**src/rtl/rom_arb_pkg.sv**
```systemverilog
// Shared types and constants for the two-port ROM read arbiter.
// Build option: ROM_ARB_RR_EN selects round-robin arbitration (default: fixed priority).
package rom_arb_pkg;

  // Strobe sequencing phases of one ROM read.
  typedef enum logic [1:0] {
    IDLE   = 2'd0,
    SETUP  = 2'd1,
    ACCESS = 2'd2,
    DONE   = 2'd3
  } state_t;

  // Requester index.
  typedef logic port_t;
  localparam port_t PORT0 = 1'b0;
  localparam port_t PORT1 = 1'b1;

  // Legal range of the access time (clocks with OE_n low before sampling).
  localparam int TACC_MIN = 1;
  localparam int TACC_MAX = 15;

  function automatic bit tacc_ok(input int tacc);
    return (tacc >= TACC_MIN) && (tacc <= TACC_MAX);
  endfunction

endpackage

```
**src/rtl/rom_arb_grant.sv**
```systemverilog
// Combinational grant selection between the two read requesters.
// Build option: ROM_ARB_RR_EN -> on a tie the pointer port wins; otherwise port 0 always wins.
module rom_arb_grant
  import rom_arb_pkg::*;
(
  input  logic i_req0,
  input  logic i_req1,
  input  logic i_ptr,
  output logic o_valid,
  output logic o_port
);

  assign o_valid = i_req0 | i_req1;

`ifdef ROM_ARB_RR_EN
  // On a tie the pointer names the port that was not granted last.
  always_comb begin
    if (i_req0 && i_req1) o_port = i_ptr;
    else                  o_port = i_req1 ? PORT1 : PORT0;
  end
`else
  logic w_unused_ptr;
  assign w_unused_ptr = i_ptr;
  assign o_port       = (i_req0 || !i_req1) ? PORT0 : PORT1;
`endif

endmodule

```
**src/rtl/rom_arbiter.sv**
```systemverilog
// Two-requester arbiter for an asynchronous ROM: grants a port, drives CE_n/OE_n
// with a programmable access time, captures data and returns a one-cycle ack.
// Build option: ROM_ARB_RR_EN enables round-robin tie-breaking with a priority pointer.
// Handshake: a requester holds reqN high with addrN stable; the arbiter pulses ackN
// for one cycle with rdata valid. A request seen while busy waits for the next IDLE edge.
module rom_arbiter
  import rom_arb_pkg::*;
#(
  parameter int AWID = 18,
  parameter int DWID = 8,
  parameter int TACC = 3
) (
  input  logic            clk,
  input  logic            rst_n,
  input  logic            req0,
  input  logic [AWID-1:0] addr0,
  output logic            ack0,
  input  logic            req1,
  input  logic [AWID-1:0] addr1,
  output logic            ack1,
  output logic [DWID-1:0] rdata,
  output logic            busy,
  output logic [AWID-1:0] rom_addr,
  input  logic [DWID-1:0] rom_data,
  output logic            rom_ce_n,
  output logic            rom_oe_n,
  output logic [1:0]      dbg_state
);

  localparam int            CW       = $clog2(TACC + 1);
  localparam logic [CW-1:0] CNT_LOAD = CW'(TACC - 1);

  if (!tacc_ok(TACC)) begin : g_tacc_range
    $error("rom_arbiter: TACC must be within 1..15");
  end

  state_t          r_state,    w_state;
  logic [CW-1:0]   r_cnt,      w_cnt;
  logic            r_gnt,      w_gnt;
  logic            r_ack0,     w_ack0;
  logic            r_ack1,     w_ack1;
  logic [DWID-1:0] r_rdata,    w_rdata;
  logic [AWID-1:0] r_rom_addr, w_rom_addr;
  logic            r_ce_n,     w_ce_n;
  logic            r_oe_n,     w_oe_n;
  logic            w_ptr_cur;
  logic            w_gnt_valid;
  logic            w_gnt_port;

`ifdef ROM_ARB_RR_EN
  logic r_ptr, w_ptr;
  assign w_ptr_cur = r_ptr;
`else
  assign w_ptr_cur = PORT0;
`endif

  rom_arb_grant u_grant (
    .i_req0  (req0),
    .i_req1  (req1),
    .i_ptr   (w_ptr_cur),
    .o_valid (w_gnt_valid),
    .o_port  (w_gnt_port)
  );

  // Next-state and next-output logic for the read sequencer.
  always_comb begin
    w_state    = r_state;
    w_cnt      = r_cnt;
    w_gnt      = r_gnt;
    w_rdata    = r_rdata;
    w_rom_addr = r_rom_addr;
    w_ce_n     = r_ce_n;
    w_oe_n     = r_oe_n;
    w_ack0     = 1'b0;
    w_ack1     = 1'b0;
`ifdef ROM_ARB_RR_EN
    w_ptr      = r_ptr;
`endif
    case (r_state)
      IDLE: begin
        if (w_gnt_valid) begin
          w_gnt      = w_gnt_port;
          w_rom_addr = w_gnt_port ? addr1 : addr0;
          w_ce_n     = 1'b0;
          w_state    = SETUP;
`ifdef ROM_ARB_RR_EN
          w_ptr      = ~w_gnt_port;
`endif
        end
      end
      SETUP: begin
        w_oe_n  = 1'b0;
        w_cnt   = CNT_LOAD;
        w_state = ACCESS;
      end
      ACCESS: begin
        // Both strobes are low here, so rom_data is driven by the ROM.
        if (r_cnt == '0) begin
          w_rdata = rom_data;
          w_ack0  = (r_gnt == PORT0);
          w_ack1  = (r_gnt == PORT1);
          w_ce_n  = 1'b1;
          w_oe_n  = 1'b1;
          w_state = DONE;
        end else begin
          w_cnt = r_cnt - 1'b1;
        end
      end
      DONE: begin
        w_state = IDLE;
      end
      default: begin
        w_state = IDLE;
      end
    endcase
  end

  // State and output registers; reset aborts any access immediately.
  always_ff @(posedge clk or negedge rst_n) begin
    if (!rst_n) begin
      r_state    <= IDLE;
      r_cnt      <= '0;
      r_gnt      <= PORT0;
      r_rdata    <= '0;
      r_rom_addr <= '0;
      r_ce_n     <= 1'b1;
      r_oe_n     <= 1'b1;
      r_ack0     <= 1'b0;
      r_ack1     <= 1'b0;
`ifdef ROM_ARB_RR_EN
      r_ptr      <= PORT0;
`endif
    end else begin
      r_state    <= w_state;
      r_cnt      <= w_cnt;
      r_gnt      <= w_gnt;
      r_rdata    <= w_rdata;
      r_rom_addr <= w_rom_addr;
      r_ce_n     <= w_ce_n;
      r_oe_n     <= w_oe_n;
      r_ack0     <= w_ack0;
      r_ack1     <= w_ack1;
`ifdef ROM_ARB_RR_EN
      r_ptr      <= w_ptr;
`endif
    end
  end

  assign ack0      = r_ack0;
  assign ack1      = r_ack1;
  assign rdata     = r_rdata;
  assign rom_addr  = r_rom_addr;
  assign rom_ce_n  = r_ce_n;
  assign rom_oe_n  = r_oe_n;
  assign busy      = (r_state != IDLE);
  assign dbg_state = r_state;

endmodule
```
**config.mk**
```make
export PLATFORM = ihp-sg13g2
export DESIGN_NAME = rom_arbiter
export DESIGN_NICKNAME = d
export VERILOG_FILES = /design/src/rtl/rom_arb_pkg.sv /design/src/rtl/rom_arb_grant.sv /design/src/rtl/rom_arbiter.sv
export SDC_FILE = /design/constraint.sdc
export NUM_CORES = 1
export LEC_CHECK = 0
export ABC_CLOCK_PERIOD_IN_PS = 1400
export BUFFER_PORTS_ARGS = -buffer_cell sg13g2_buf_2
export CAP_MARGIN = 10
export CORE_UTILIZATION = 48
export CTS_CLUSTER_SIZE = 7
export DETAILED_ROUTE_END_ITERATION = 10
export PLACE_DENSITY = 0.81
export SLEW_MARGIN = 5
export SYNTH_ARGS = -nofsm -noshare
export SYNTH_HDL_FRONTEND = slang
export SYNTH_SLANG_ARGS = --single-unit
```
**constraint.sdc**
```tcl
create_clock -name clk -period 1.4 [get_ports clk]
set_clock_uncertainty 0.15 [all_clocks]
set_input_delay 0.14 -clock clk [delete_from_list [all_inputs] [get_ports clk]]
set_output_delay 0.14 -clock clk [all_outputs]
set_load 0.1 [all_outputs]
```
* After elaboration in Yosys (flattened, before gate mapping) *
Cells that the tools add are included.

cells by class
  eq/ne operators = 6
  $mul = 0
  magnitude comparators = 0
  shifts and indexed selects = 0
  bitwise operators = 2
  div/mod/pow operators = 0
  $add $sub $neg = 1
  reductions and logical operators = 13
  muxes and demuxes = 15

operators with widths
  cell                                                    number
  2-to-1 mux 18 bit                                       1
  AND reduction 2 bit                                     5
  one-hot mux 2 bit (4 select lines)                      1
  2-to-1 mux 1 bit                                        7
  2-to-1 mux 2 bit                                        3
  nonzero test 2 bit                                      3
  equality test 2 bit (second input constant)             2
  logical NOT 2 bit                                       2
  inequality test 2 bit (second input constant)           2
  one-hot mux 1 bit (2 select lines)                      2
  one-hot mux 2 bit (2 select lines)                      1
  AND reduction 3 bit                                     1
  equality test 2 x 1 -> 1 bit (second input constant)    1
  inequality test 2 x 1 -> 1 bit (second input constant)  1
  subtractor 2 x 1 -> 2 bit (second input constant)       1
  logical NOT 1 bit                                       1
  logical OR 1 bit                                        1
  NOT 1 bit                                               1
  bitwise OR 1 bit                                        1

storage, ports and cells
  bits in registers = 35
  bits in read-only memories = 0
  latch bits = 0
  memories kept = 0
  output and inout port bits = 33
  memory bits (writable) = 0

* Logic depth before layout (Yosys ltp) *
Gate-level depths: netlist (run 1).

  word-level depth = 3
  mapped depth = 5

* Hierarchy *
From an unflattened synthesis (run 1), not the netlist that was laid out.

unflattened totals
  cell total of the unflattened synthesis = 114
  area, all modules = 2835.8 um^2

by module, submodules not included
  module         cells each  area an instance (um^2)  times used  sequential area each (um^2)
  rom_arbiter    112         2817.7                   1           1714.6
  rom_arb_grant  2           18.1                     1           0.0

* Worst setup path after synthesis (run 1) *
OpenSTA, ideal clock, no wires.

  path type = register to register
  from = reg r_state[1] (netlist: dbg_state[1])
  to = reg r_state[0] (netlist: dbg_state[0])
  arrival = 1.127 ns
  clock period less this slack = 1.415 ns
  path slack = -0.015 ns
  data required time = 1.112 ns
  stages on the path, launching flop included = 4
  buffers on the path = 0
  path through = dfrbpq_1 nor2_2 inv_1 o21ai_1

on the way
  longest elaborated chain between the ends = 3
  elaborated cells between the ends (all ways) = 8
  classes of those cells = eq/ne: 5; mux: 1; reduce/logical: 2

ends and longest elaborated chain
  item                                                                                             line                source
  start: declaration                                                                               rom_arbiter.sv:37   state_t r_state, w_state;
  start signal: assignment                                                                         rom_arbiter.sv:134  r_state <= w_state;
  equality test 2 bit / logical NOT 2 bit (equally long branches)                                  rom_arbiter.sv:79   case (r_state)
  inequality test 2 bit (no source line) / inequality test 2 x 1 -> 1 bit (equally long branches)  --
  AND reduction 2 bit (no source line)                                                             --

Several ways; a longest one is shown, not always the timed one.
A chain may end at the register's enable or synchronous reset.

* Final worst setup path (run 1) *
  from = in req0
  to = reg r_rom_addr[10] (netlist: rom_addr[10])

on the way
  longest elaborated chain between the ends = 2
  elaborated cells between the ends (all ways) = 4
  classes of those cells = mux: 1; bitwise: 1; reduce/logical: 2

ends and longest elaborated chain
  item                                                                              line                                      source
  start: declaration                                                                rom_arbiter.sv:15                         input logic req0,
  bitwise OR 1 bit / logical OR 1 bit (equally long branches)                       rom_arb_grant.sv:13, rom_arb_grant.sv:24
  AND reduction 2 bit (no source line) / 2-to-1 mux 18 bit (equally long branches)  --
  end signal: assignment                                                            rom_arbiter.sv:138                        r_rom_addr <= w_rom_addr;
  end: declaration                                                                  rom_arbiter.sv:43                         logic [AWID-1:0] r_rom_addr, w_rom_addr;

Several ways; a longest one is shown, not always the timed one.

==> impl_metrics.ini, run 1 <==
[outcome]
status = finished clean

[floorplanning]
core_area_sq_um = 5880
tap_cells = 0
row_count = 20
dieHeight_microns = 113
io_pins = 81
start_util = 0.498
dieWidth_microns = 113
design.die.area_sq_um = 12800

[drt]
via_per_inst = 5.25
drc = 0
drt_iter0_markers = 41
first_pass_iters = 4
ant_nets = 0
drt_wl_total_microns = 6260
wl_per_cell_microns = 28.0
num_vias = 1176

[setup_path]
reg2reg_slack_ps = 160
end_kind = register
path_cells = dlygate4sd3_1 > buf_2 > nand2b_2 > buf_1 > mux2_1 > mux2_1
crit_fanout = 8
worstSetupPathType = input pin to register
max_stage_delay_ps = 360
path_buf_inv = 3
timing.rr.start = dbg_state[0]
crit_family = buffers and inverters
r2r.worst_path.cells = 4
r2r-end = rom_addr[10]
worstPathRequired_ps = 1350
crit_slowest_cell = dlygate4sd3_1
arrival_ps = 1280
cp_common_cell = mux2_1
cp-start-kind = input pin

[synth]
syn_nets = 160
yosysWarnings = 1
syn_area_sq_um = 2920
syn_area_per_cell_sq_um = 26.1
ys_types = 20
synth_comb_area_leader = multiplexers
muxShareOfSynthArea = 0.278
synth_cells = 112
synth_xor_area_frac = 0.00496
ys_seq_area_frac = 0.586
synthSimpleGateAreaFrac = 0.0409
synth-compound-area-share = 0.0279
ys_seq_elements = 35

[clocking]
postCtsSetupBuffers = 0
clkLatencyLatePin_ps = 220
clk_path_buf_depth = 2
htree_levels = 3
cts_sinks = 35
clkTransAtPathRegs_ps = 40
cts-root-buf = buf_4
cts_tree = built
cts_buffers = 9

[power_and_ir_drop]
vdd_drop_max_mv = 13.4
power_density_nw_per_um2 = 1380
power_leakage_nw = 154

[grt]
grt_overflow_total = 0
grt_pass1_wl_microns = 9370
antenna_found_initial = 0
grt_usage = 0.0704
grt_max_degree = 9
grt_pass1_vias = 1281

[sta]
fin_crit_sh = 0.949
slew_viol_final = 0
worst_slack_ps = 70.8
rsz0062_at_grt = false
fanout_violations = 0
tightest_slew_ps = 225
holdWs_ps = 36.3
post-route-min-period_ps = 1330
hold_viol = 0
fmax_mhz = 752
finalSetupTns_ps = 0
relSlewSlack = 0.910
setup-violations-final = 0

[placed_design]
hpwlAfterDp_microns = 5000
dp_slack_ps = 92.8
port_buffers = 80
globalplace.congestion = 0.575

[worst_hold_path]
holdPathEnd = dbg_state[0]
hold_depth = 3
hp-class = input pin to register
hp-start = req1

[final_layout]
num_antenna_cells = 0
final_cell_mix = 84 x buf_2, 36 x mux2_1, 35 x dfrbpq_1
layout_commonest_cell = buf_2
fin_nets = 269
drive_gt1_frac = 0.469
syn2layout_area_growth_pct = 34.6

[flow_run]
max_cap_violations = 0
## state kept, by name, summed over array words and instances (netlist names)
register and count:
rom_addr 18, r_cnt 2, rom_ce_n 1, rom_oe_n 1, ack1 1, r_gnt 1
ack0 1, rdata 8, dbg_state 2
## Yosys cell counts (all sizes together)
library cell  number  area share
a21o               2      0.0087
a21oi              2      0.0062
a22oi              1      0.0037
and2               1      0.0031
buf                6       0.053
dfrbpq            35        0.59
inv                5      0.0093
mux2              44        0.28
nand2              2      0.0050
nand2b             1      0.0050
nand3b             1      0.0043
nor2               6       0.016
nor2b              2      0.0074
o21ai              3      0.0093
xor2               1      0.0050
## worst reg2reg max path, stage by stage (launching register included)
cell      delay [ps]
dfrbpq_1         250
nor2_2           140
nor2b_2          200
buf_2            180
mux2_1           200
## layout make-up
class | count | area, sq um
Clock buffer | 9 | 131
Clock inverter | 5 | 27.2
Fill cell | 265 | 1940
Inverter | 5 | 29.0
Multi-Input combinational cell | 66 | 1030
Sequential cell | 35 | 1710
Timing Repair Buffer | 104 | 1010
## repair_timing
action,CTS,global route
hold buffers,10,1
gates resized for setup,0,1
hold endpoints to repair,9,3
setup endpoints to repair,0,1
## metrics by stage
stage          instance area (sq um)  power (mW)  utilization  std cells
2_1_floorplan                   2930        4.51            -        112
3_3_place_gp                    3600        4.92        0.612        199
6_report                        3940        5.45        0.670        224
5_1_grt                         3940        5.67        0.670        224
3_5_place_dp                    3600        4.97        0.612        199
4_1_cts                         3920        5.49        0.667        223
## logic make-up (layout without fill, tap and decap cells)
kind of cell / after synthesis / in the layout
compound gates: 8 / 8
xor+xnor: 1 / 1
buf+inv: 11 / 123
flops: 35 / 35
mux: 44 / 44
simple gates: 13 / 13
## layer usage
metal / GRT usage / wire length (microns)
Metal5: 0 / 0
Metal4: 0 / 98
Metal2: 0.190 / 3580
Metal3: 0.102 / 2580
## worst max path at each step
stage | startpoint | end | slack, ps | depth (start not counted)
after floorplan | dbg_state[0] | rom_addr[10] | 40 | 5
final | req0 | rom_addr[10] | 70 | 6
after global placement | dbg_state[1] | rom_addr[8] | 170 | 4
after detailed placement | dbg_state[0] | rom_addr[10] | 90 | 4
after global routing | req0 | rom_addr[10] | 40 | 6
after CTS | req0 | rom_addr[10] | 70 | 6
## report_power, final
group          switching (mW)  internal [mW]
logic                    1.99          0.770
registers               0.184           2.03
clock network           0.228          0.246
total                    2.40           3.05
(Power assumes the default switching activity.)
==> run 2, diff against run 1 <==
--- a/config.mk
+++ b/config.mk
@@ -5,13 +5,13 @@
 export SDC_FILE = /design/constraint.sdc
 export NUM_CORES = 1
 export LEC_CHECK = 0
-export ABC_CLOCK_PERIOD_IN_PS = 1400
+export ABC_CLOCK_PERIOD_IN_PS = 1180
 export BUFFER_PORTS_ARGS = -buffer_cell sg13g2_buf_2
 export CAP_MARGIN = 10
-export CORE_UTILIZATION = 48
+export CORE_UTILIZATION = 43
 export CTS_CLUSTER_SIZE = 7
 export DETAILED_ROUTE_END_ITERATION = 10
-export PLACE_DENSITY = 0.81
+export PLACE_DENSITY = 0.77
 export SLEW_MARGIN = 5
 export SYNTH_ARGS = -nofsm -noshare
 export SYNTH_HDL_FRONTEND = slang
==> constraint.sdc (replaced) <==
create_clock -name clk -period 1.18 [get_ports clk]
set_clock_uncertainty 0.15 [all_clocks]
set_input_delay 0.118 -clock clk [delete_from_list [all_inputs] [get_ports clk]]
set_output_delay 0.118 -clock clk [all_outputs]
set_load 0.1 [all_outputs]
==> impl_metrics.ini, run 2 (synthesis results as in run 1) <==
[setup_path]
r2r.worst_path.cells = 4
worstPathRequired_ps = 1130
path_cells = dlygate4sd3_1 > buf_2 > nor2_1 > nor2b_2 > buf_2 > mux2_2
worstSetupPathType = input pin to register
max_stage_delay_ps = 350
path_buf_inv = 3
timing.rr.start = dbg_state[1]
crit_family = buffers and inverters
crit_fanout = 7
arrival_ps = 1090
cp_common_cell = buf_2
cp-start-kind = input pin
reg2reg_slack_ps = 70
r2r-end = rom_addr[5]
crit_slowest_cell = dlygate4sd3_1
end_kind = register

[final_layout]
num_antenna_cells = 0
final_cell_mix = 86 x buf_2, 36 x mux2_1, 33 x dfrbpq_1
fillers = 332
drive_gt1_frac = 0.489
multi_input_area_sq_um = 1030
layout_commonest_cell = buf_2
largest_register_ffs = 18
final_util = 0.614
fin_nets = 272
regArea_sq_um = 1720
syn2layout_area_growth_pct = 36.8

[grt]
metal4_usage = 0
grt_max_degree = 9
grtUsagemetal2 = 0.174
grt_overflow_total = 0
grt.metal3_usage = 0.0895
grt_usage = 0.0630
grt_pass1_wl_microns = 9420
grt_busiest_layer = Metal2
grt_pass1_vias = 1320
antenna_found_initial = 0

[flow_run]
max_cap_violations = 0

[clocking]
cts_buffers = 9
cts-root-buf = buf_4
clk_path_buf_depth = 2
clkTransAtPathRegs_ps = 40
htree_levels = 3
cts_sinks = 35
cts_tree = built
clkLatencyLatePin_ps = 220

[worst_hold_path]
holdPathEnd = dbg_state[0]
hold_depth = 3
hp-start = req0
hp-class = input pin to register

[placed_design]
port_buffers = 80
hpwlAfterDp_microns = 5120
globalplace.congestion = 0.590

[drt]
wl_per_cell_microns = 26.6
drt_iter0_markers = 33
via_per_inst = 5.16
first_pass_iters = 4
drt_wl_total_microns = 6090
num_vias = 1181
ant_nets = 0
drc = 0

[outcome]
status = finished clean

[power_and_ir_drop]
swShare = 0.438
combPwrFrac = 0.505
seq_power_share = 0.406
power_density_nw_per_um2 = 1630
internal_power_mw = 3.66
p_clk_frac = 0.089
power_leakage_nw = 188
vdd_drop_max_mv = 13.9
p_switching_mw = 2.85

[floorplanning]
row_count = 21
design.die.area_sq_um = 13800
io_pins = 81
dieWidth_microns = 117
core_area_sq_um = 6520
start_util = 0.449
tap_cells = 0
dieHeight_microns = 117

[sta]
fmax_mhz = 873
fanout_violations = 0
post-route-min-period_ps = 1150
finalSetupTns_ps = 0
tightest_slew_ps = 223
setup-violations-final = 0
fin_crit_sh = 0.971
relSlewSlack = 0.911
rsz0062_at_grt = false
hold_viol = 0
slew_viol_final = 0
==> run 2: cell count changes in the layout (fill, tap and decap cells not counted), sizes merged <==
cell  change
buf       +5
==> run 2: worst register-to-register path, delay by kind of cell (launching register included) <==
family,cells,stage delay [ps]
buffers and inverters,1,170
DFF,1,220
muxes,1,200
and+or+nand+nor,2,240
==> run 2: power groups by stage <==
stage                     Sequential, mW  Clock (mW)  Combinational [mW]
after floorplan                     4.32           0                1.03
after global placement              2.64           0                3.21
after detailed placement            2.67           0                3.26
after CTS                           2.65       0.597                3.28
after global routing                2.70       0.650                3.42
final                               2.64       0.581                3.28
==> run 2: timing repair <==
action / in CTS / in global routing
setup buffers: 0 / 1
endpoints found under the setup margin: 0 / 14
endpoints found under the hold margin: 14 / 0
resized for setup: 0 / 6
hold buffers: 11 / 0
==> run 2: per-layer routing <==
layer | up-vias | wire (microns) | part of all wire
Metal3 | 6 | 2450 | 0.40
Metal4 | 0 | 18 | 0.0030
Metal5 | - | 0 | 0
Metal2 | 526 | 3620 | 0.59
Metal1 | 649 | - | -
==> run 2: worst max path at each step <==
stage,startpoint,endpoint,slack (ps),cells after the start
6_report,req1,rom_addr[5],30,6
4_1_cts,req1,rom_addr[9],4,6
2_1_floorplan,dbg_state[0],rom_addr[10],-10,5
3_3_place_gp,dbg_state[1],rom_addr[1],110,4
5_1_grt,req1,rom_addr[5],7,6
3_5_place_dp,dbg_state[0],rdata[6],50,4
==> run 2: area by class of cell <==
class / instances / area share
flip-flops and latches: 35 / 0.429
repair buffers: 107 / 0.263
inverters: 5 / 0.00725
clock inverters: 5 / 0.00680
multi-input cells: 66 / 0.257
clock buffers: 11 / 0.0363
==> run 2: metrics by stage <==
step / instance area [sq um] / instances / worst slack (ps) / power (mW) / hold WS, ps
floorplan: 2930 / 112 / -13.3 / 5.35 / 46.7
global placement: 3620 / 201 / 113 / 5.86 / 85.6
detailed placement: 3620 / 201 / 45.9 / 5.92 / 97.8
CTS: 3970 / 228 / 3.61 / 6.53 / 13.2
global route: 4000 / 229 / 6.73 / 6.77 / 6.39
finish: 4000 / 229 / 34.4 / 6.51 / 6.41
==> run 3, diff against run 2 <==
--- a/config.mk
+++ b/config.mk
@@ -5,13 +5,14 @@
 export SDC_FILE = /design/constraint.sdc
 export NUM_CORES = 1
 export LEC_CHECK = 0
-export ABC_CLOCK_PERIOD_IN_PS = 1180
+export ABC_CLOCK_PERIOD_IN_PS = 1400
 export BUFFER_PORTS_ARGS = -buffer_cell sg13g2_buf_2
 export CAP_MARGIN = 10
-export CORE_UTILIZATION = 43
+export CORE_UTILIZATION = 53
+export CTS_BUF_LIST = sg13g2_buf_4
 export CTS_CLUSTER_SIZE = 7
 export DETAILED_ROUTE_END_ITERATION = 10
-export PLACE_DENSITY = 0.77
+export PLACE_DENSITY = 0.89
 export SLEW_MARGIN = 5
 export SYNTH_ARGS = -nofsm -noshare
 export SYNTH_HDL_FRONTEND = slang
==> constraint.sdc (replaced) <==
create_clock -name clk -period 1.4 [get_ports clk]
set_clock_uncertainty 0.15 [all_clocks]
set_input_delay 0.14 -clock clk [delete_from_list [all_inputs] [get_ports clk]]
set_output_delay 0.14 -clock clk [all_outputs]
set_load 0.1 [all_outputs]
==> impl_metrics.ini, run 3 (synthesis results as in run 1) <==
[grt]
grt_usage = 0.0757
grt_max_degree = 9
grt_pass1_vias = 1329
grt_pass1_wl_microns = 9660
grt_overflow_total = 0
antenna_found_initial = 0

[setup_path]
cp-start-kind = input pin
end_kind = register
crit_fanout = 7
reg2reg_slack_ps = 160
path_cells = dlygate4sd3_1 > buf_2 > nand2b_2 > buf_1 > mux2_1 > mux2_2
worstPathRequired_ps = 1350
max_stage_delay_ps = 340
worstSetupPathType = input pin to register
path_buf_inv = 3
arrival_ps = 1240
crit_slowest_cell = dlygate4sd3_1
crit_family = buffers and inverters

[floorplanning]
row_count = 19
tap_cells = 0
dieHeight_microns = 109
io_pins = 81
dieWidth_microns = 109
design.die.area_sq_um = 11900
core_area_sq_um = 5310
start_util = 0.551

[sta]
finalSetupTns_ps = 0
relSlewSlack = 0.910
hold_viol = 0
setup-violations-final = 0
tightest_slew_ps = 227
post-route-min-period_ps = 1290
slew_viol_final = 0
fmax_mhz = 777
rsz0062_at_grt = false
fin_crit_sh = 0.919
fanout_violations = 0

[power_and_ir_drop]
vdd_drop_max_mv = 10.6
swShare = 0.444
combPwrFrac = 0.505
internal_power_mw = 3.05
p_clk_frac = 0.086
power_leakage_nw = 123
seq_power_share = 0.408
power_density_nw_per_um2 = 1400
p_switching_mw = 2.43

[clocking]
cts_resized = 0
htree_levels = 3
cts_sinks = 35
clk_path_buf_depth = 2
cts-root-buf = buf_4
clkTransAtPathRegs_ps = 40
postCtsSetupBuffers = 0
cts_tree = built
cts_buffers = 9
clkLatencyLatePin_ps = 210

[placed_design]
placed_cell_area_sq_um = 3590
port_buffers = 80
globalplace.congestion = 0.616
hpwlAfterDp_microns = 5100

[flow_run]
max_cap_violations = 0

[drt]
ant_nets = 0
first_pass_iters = 4
num_vias = 1177
drc = 0
drt_iter0_markers = 83
wl_per_cell_microns = 28.7
via_per_inst = 5.28
drt_wl_total_microns = 6410

[outcome]
status = finished clean

[final_layout]
fin_nets = 268
largest_register_ffs = 18
final_cell_mix = 82 x buf_2, 36 x mux2_1, 35 x dfrbpq_1
num_antenna_cells = 0
drive_gt1_frac = 0.462
syn2layout_area_growth_pct = 34.2
stdcell_area_sq_um = 3930
layout_commonest_cell = buf_2

[worst_hold_path]
hp-class = input pin to register
==> run 3: changes by cell type in the layout (fill, tap and decap cells not counted), sizes merged <==
cell,before,now
buf,107,101
==> run 3: tightest hold or removal path: cells and delay by family <==
family                 cells  cell delay, ps
AOI/OAI and AO/OA          1              80
buffers and inverters      1              70
and+or+nand+nor            1              50
==> run 3: worst paths after layout <==
path | from | endpoint | cells after the start
max in group asynchronous | rst_n | rom_addr[16] | 3
worst max-delay path | req0 | rom_addr[6] | 6
worst min register to register | r_gnt | ack0 | 1
min in group asynchronous | rst_n | rom_addr[8] | 2
worst min-delay path | req1 | dbg_state[0] | 3
worst max register to register | dbg_state[1] | rom_addr[1] | 4
==> run 3: stage by stage <==
step	setup slack, ps	hold WS, ps	utilization	instances	power (mW)
3_3_place_gp	221	89.2	0.676	198	4.91
3_5_place_dp	166	102	0.676	198	4.98
2_1_floorplan	38.7	68.7	-	112	4.51
4_1_cts	109	32.3	0.740	223	5.49
6_report	113	35.8	0.740	223	5.48
5_1_grt	68.2	21.5	0.740	223	5.67
==> run 3: final cells by class <==
class,instances,area [sq um]
clock buffer,9,131
clock inverter,5,27.2
fill,213,1380
inverter,5,29.0
multi-input combinational,66,1030
sequential,35,1710
timing repair buffer,103,996
==> run 3: routing by layer <==
metal	GRT usage	part of all wire	wire (microns)
Metal3	0.113	0.43	2740
Metal4	0	0.0019	12
Metal2	0.203	0.57	3660
Metal5	0	0	0
==> run 3: power groups by stage <==
stage	combinational (mW)	clock, mW	sequential [mW]
5_1_grt	2.87	0.529	2.28
2_1_floorplan	0.870	0	3.64
3_3_place_gp	2.69	0	2.22
6_report	2.77	0.473	2.24
4_1_cts	2.77	0.482	2.23
3_5_place_dp	2.73	0	2.25
==> run 3: what timing repair did <==
action / in CTS / in global routing
endpoints found under the hold margin: 10 / 0
hold buffers: 11 / 0
endpoints found under the setup margin: 0 / 0
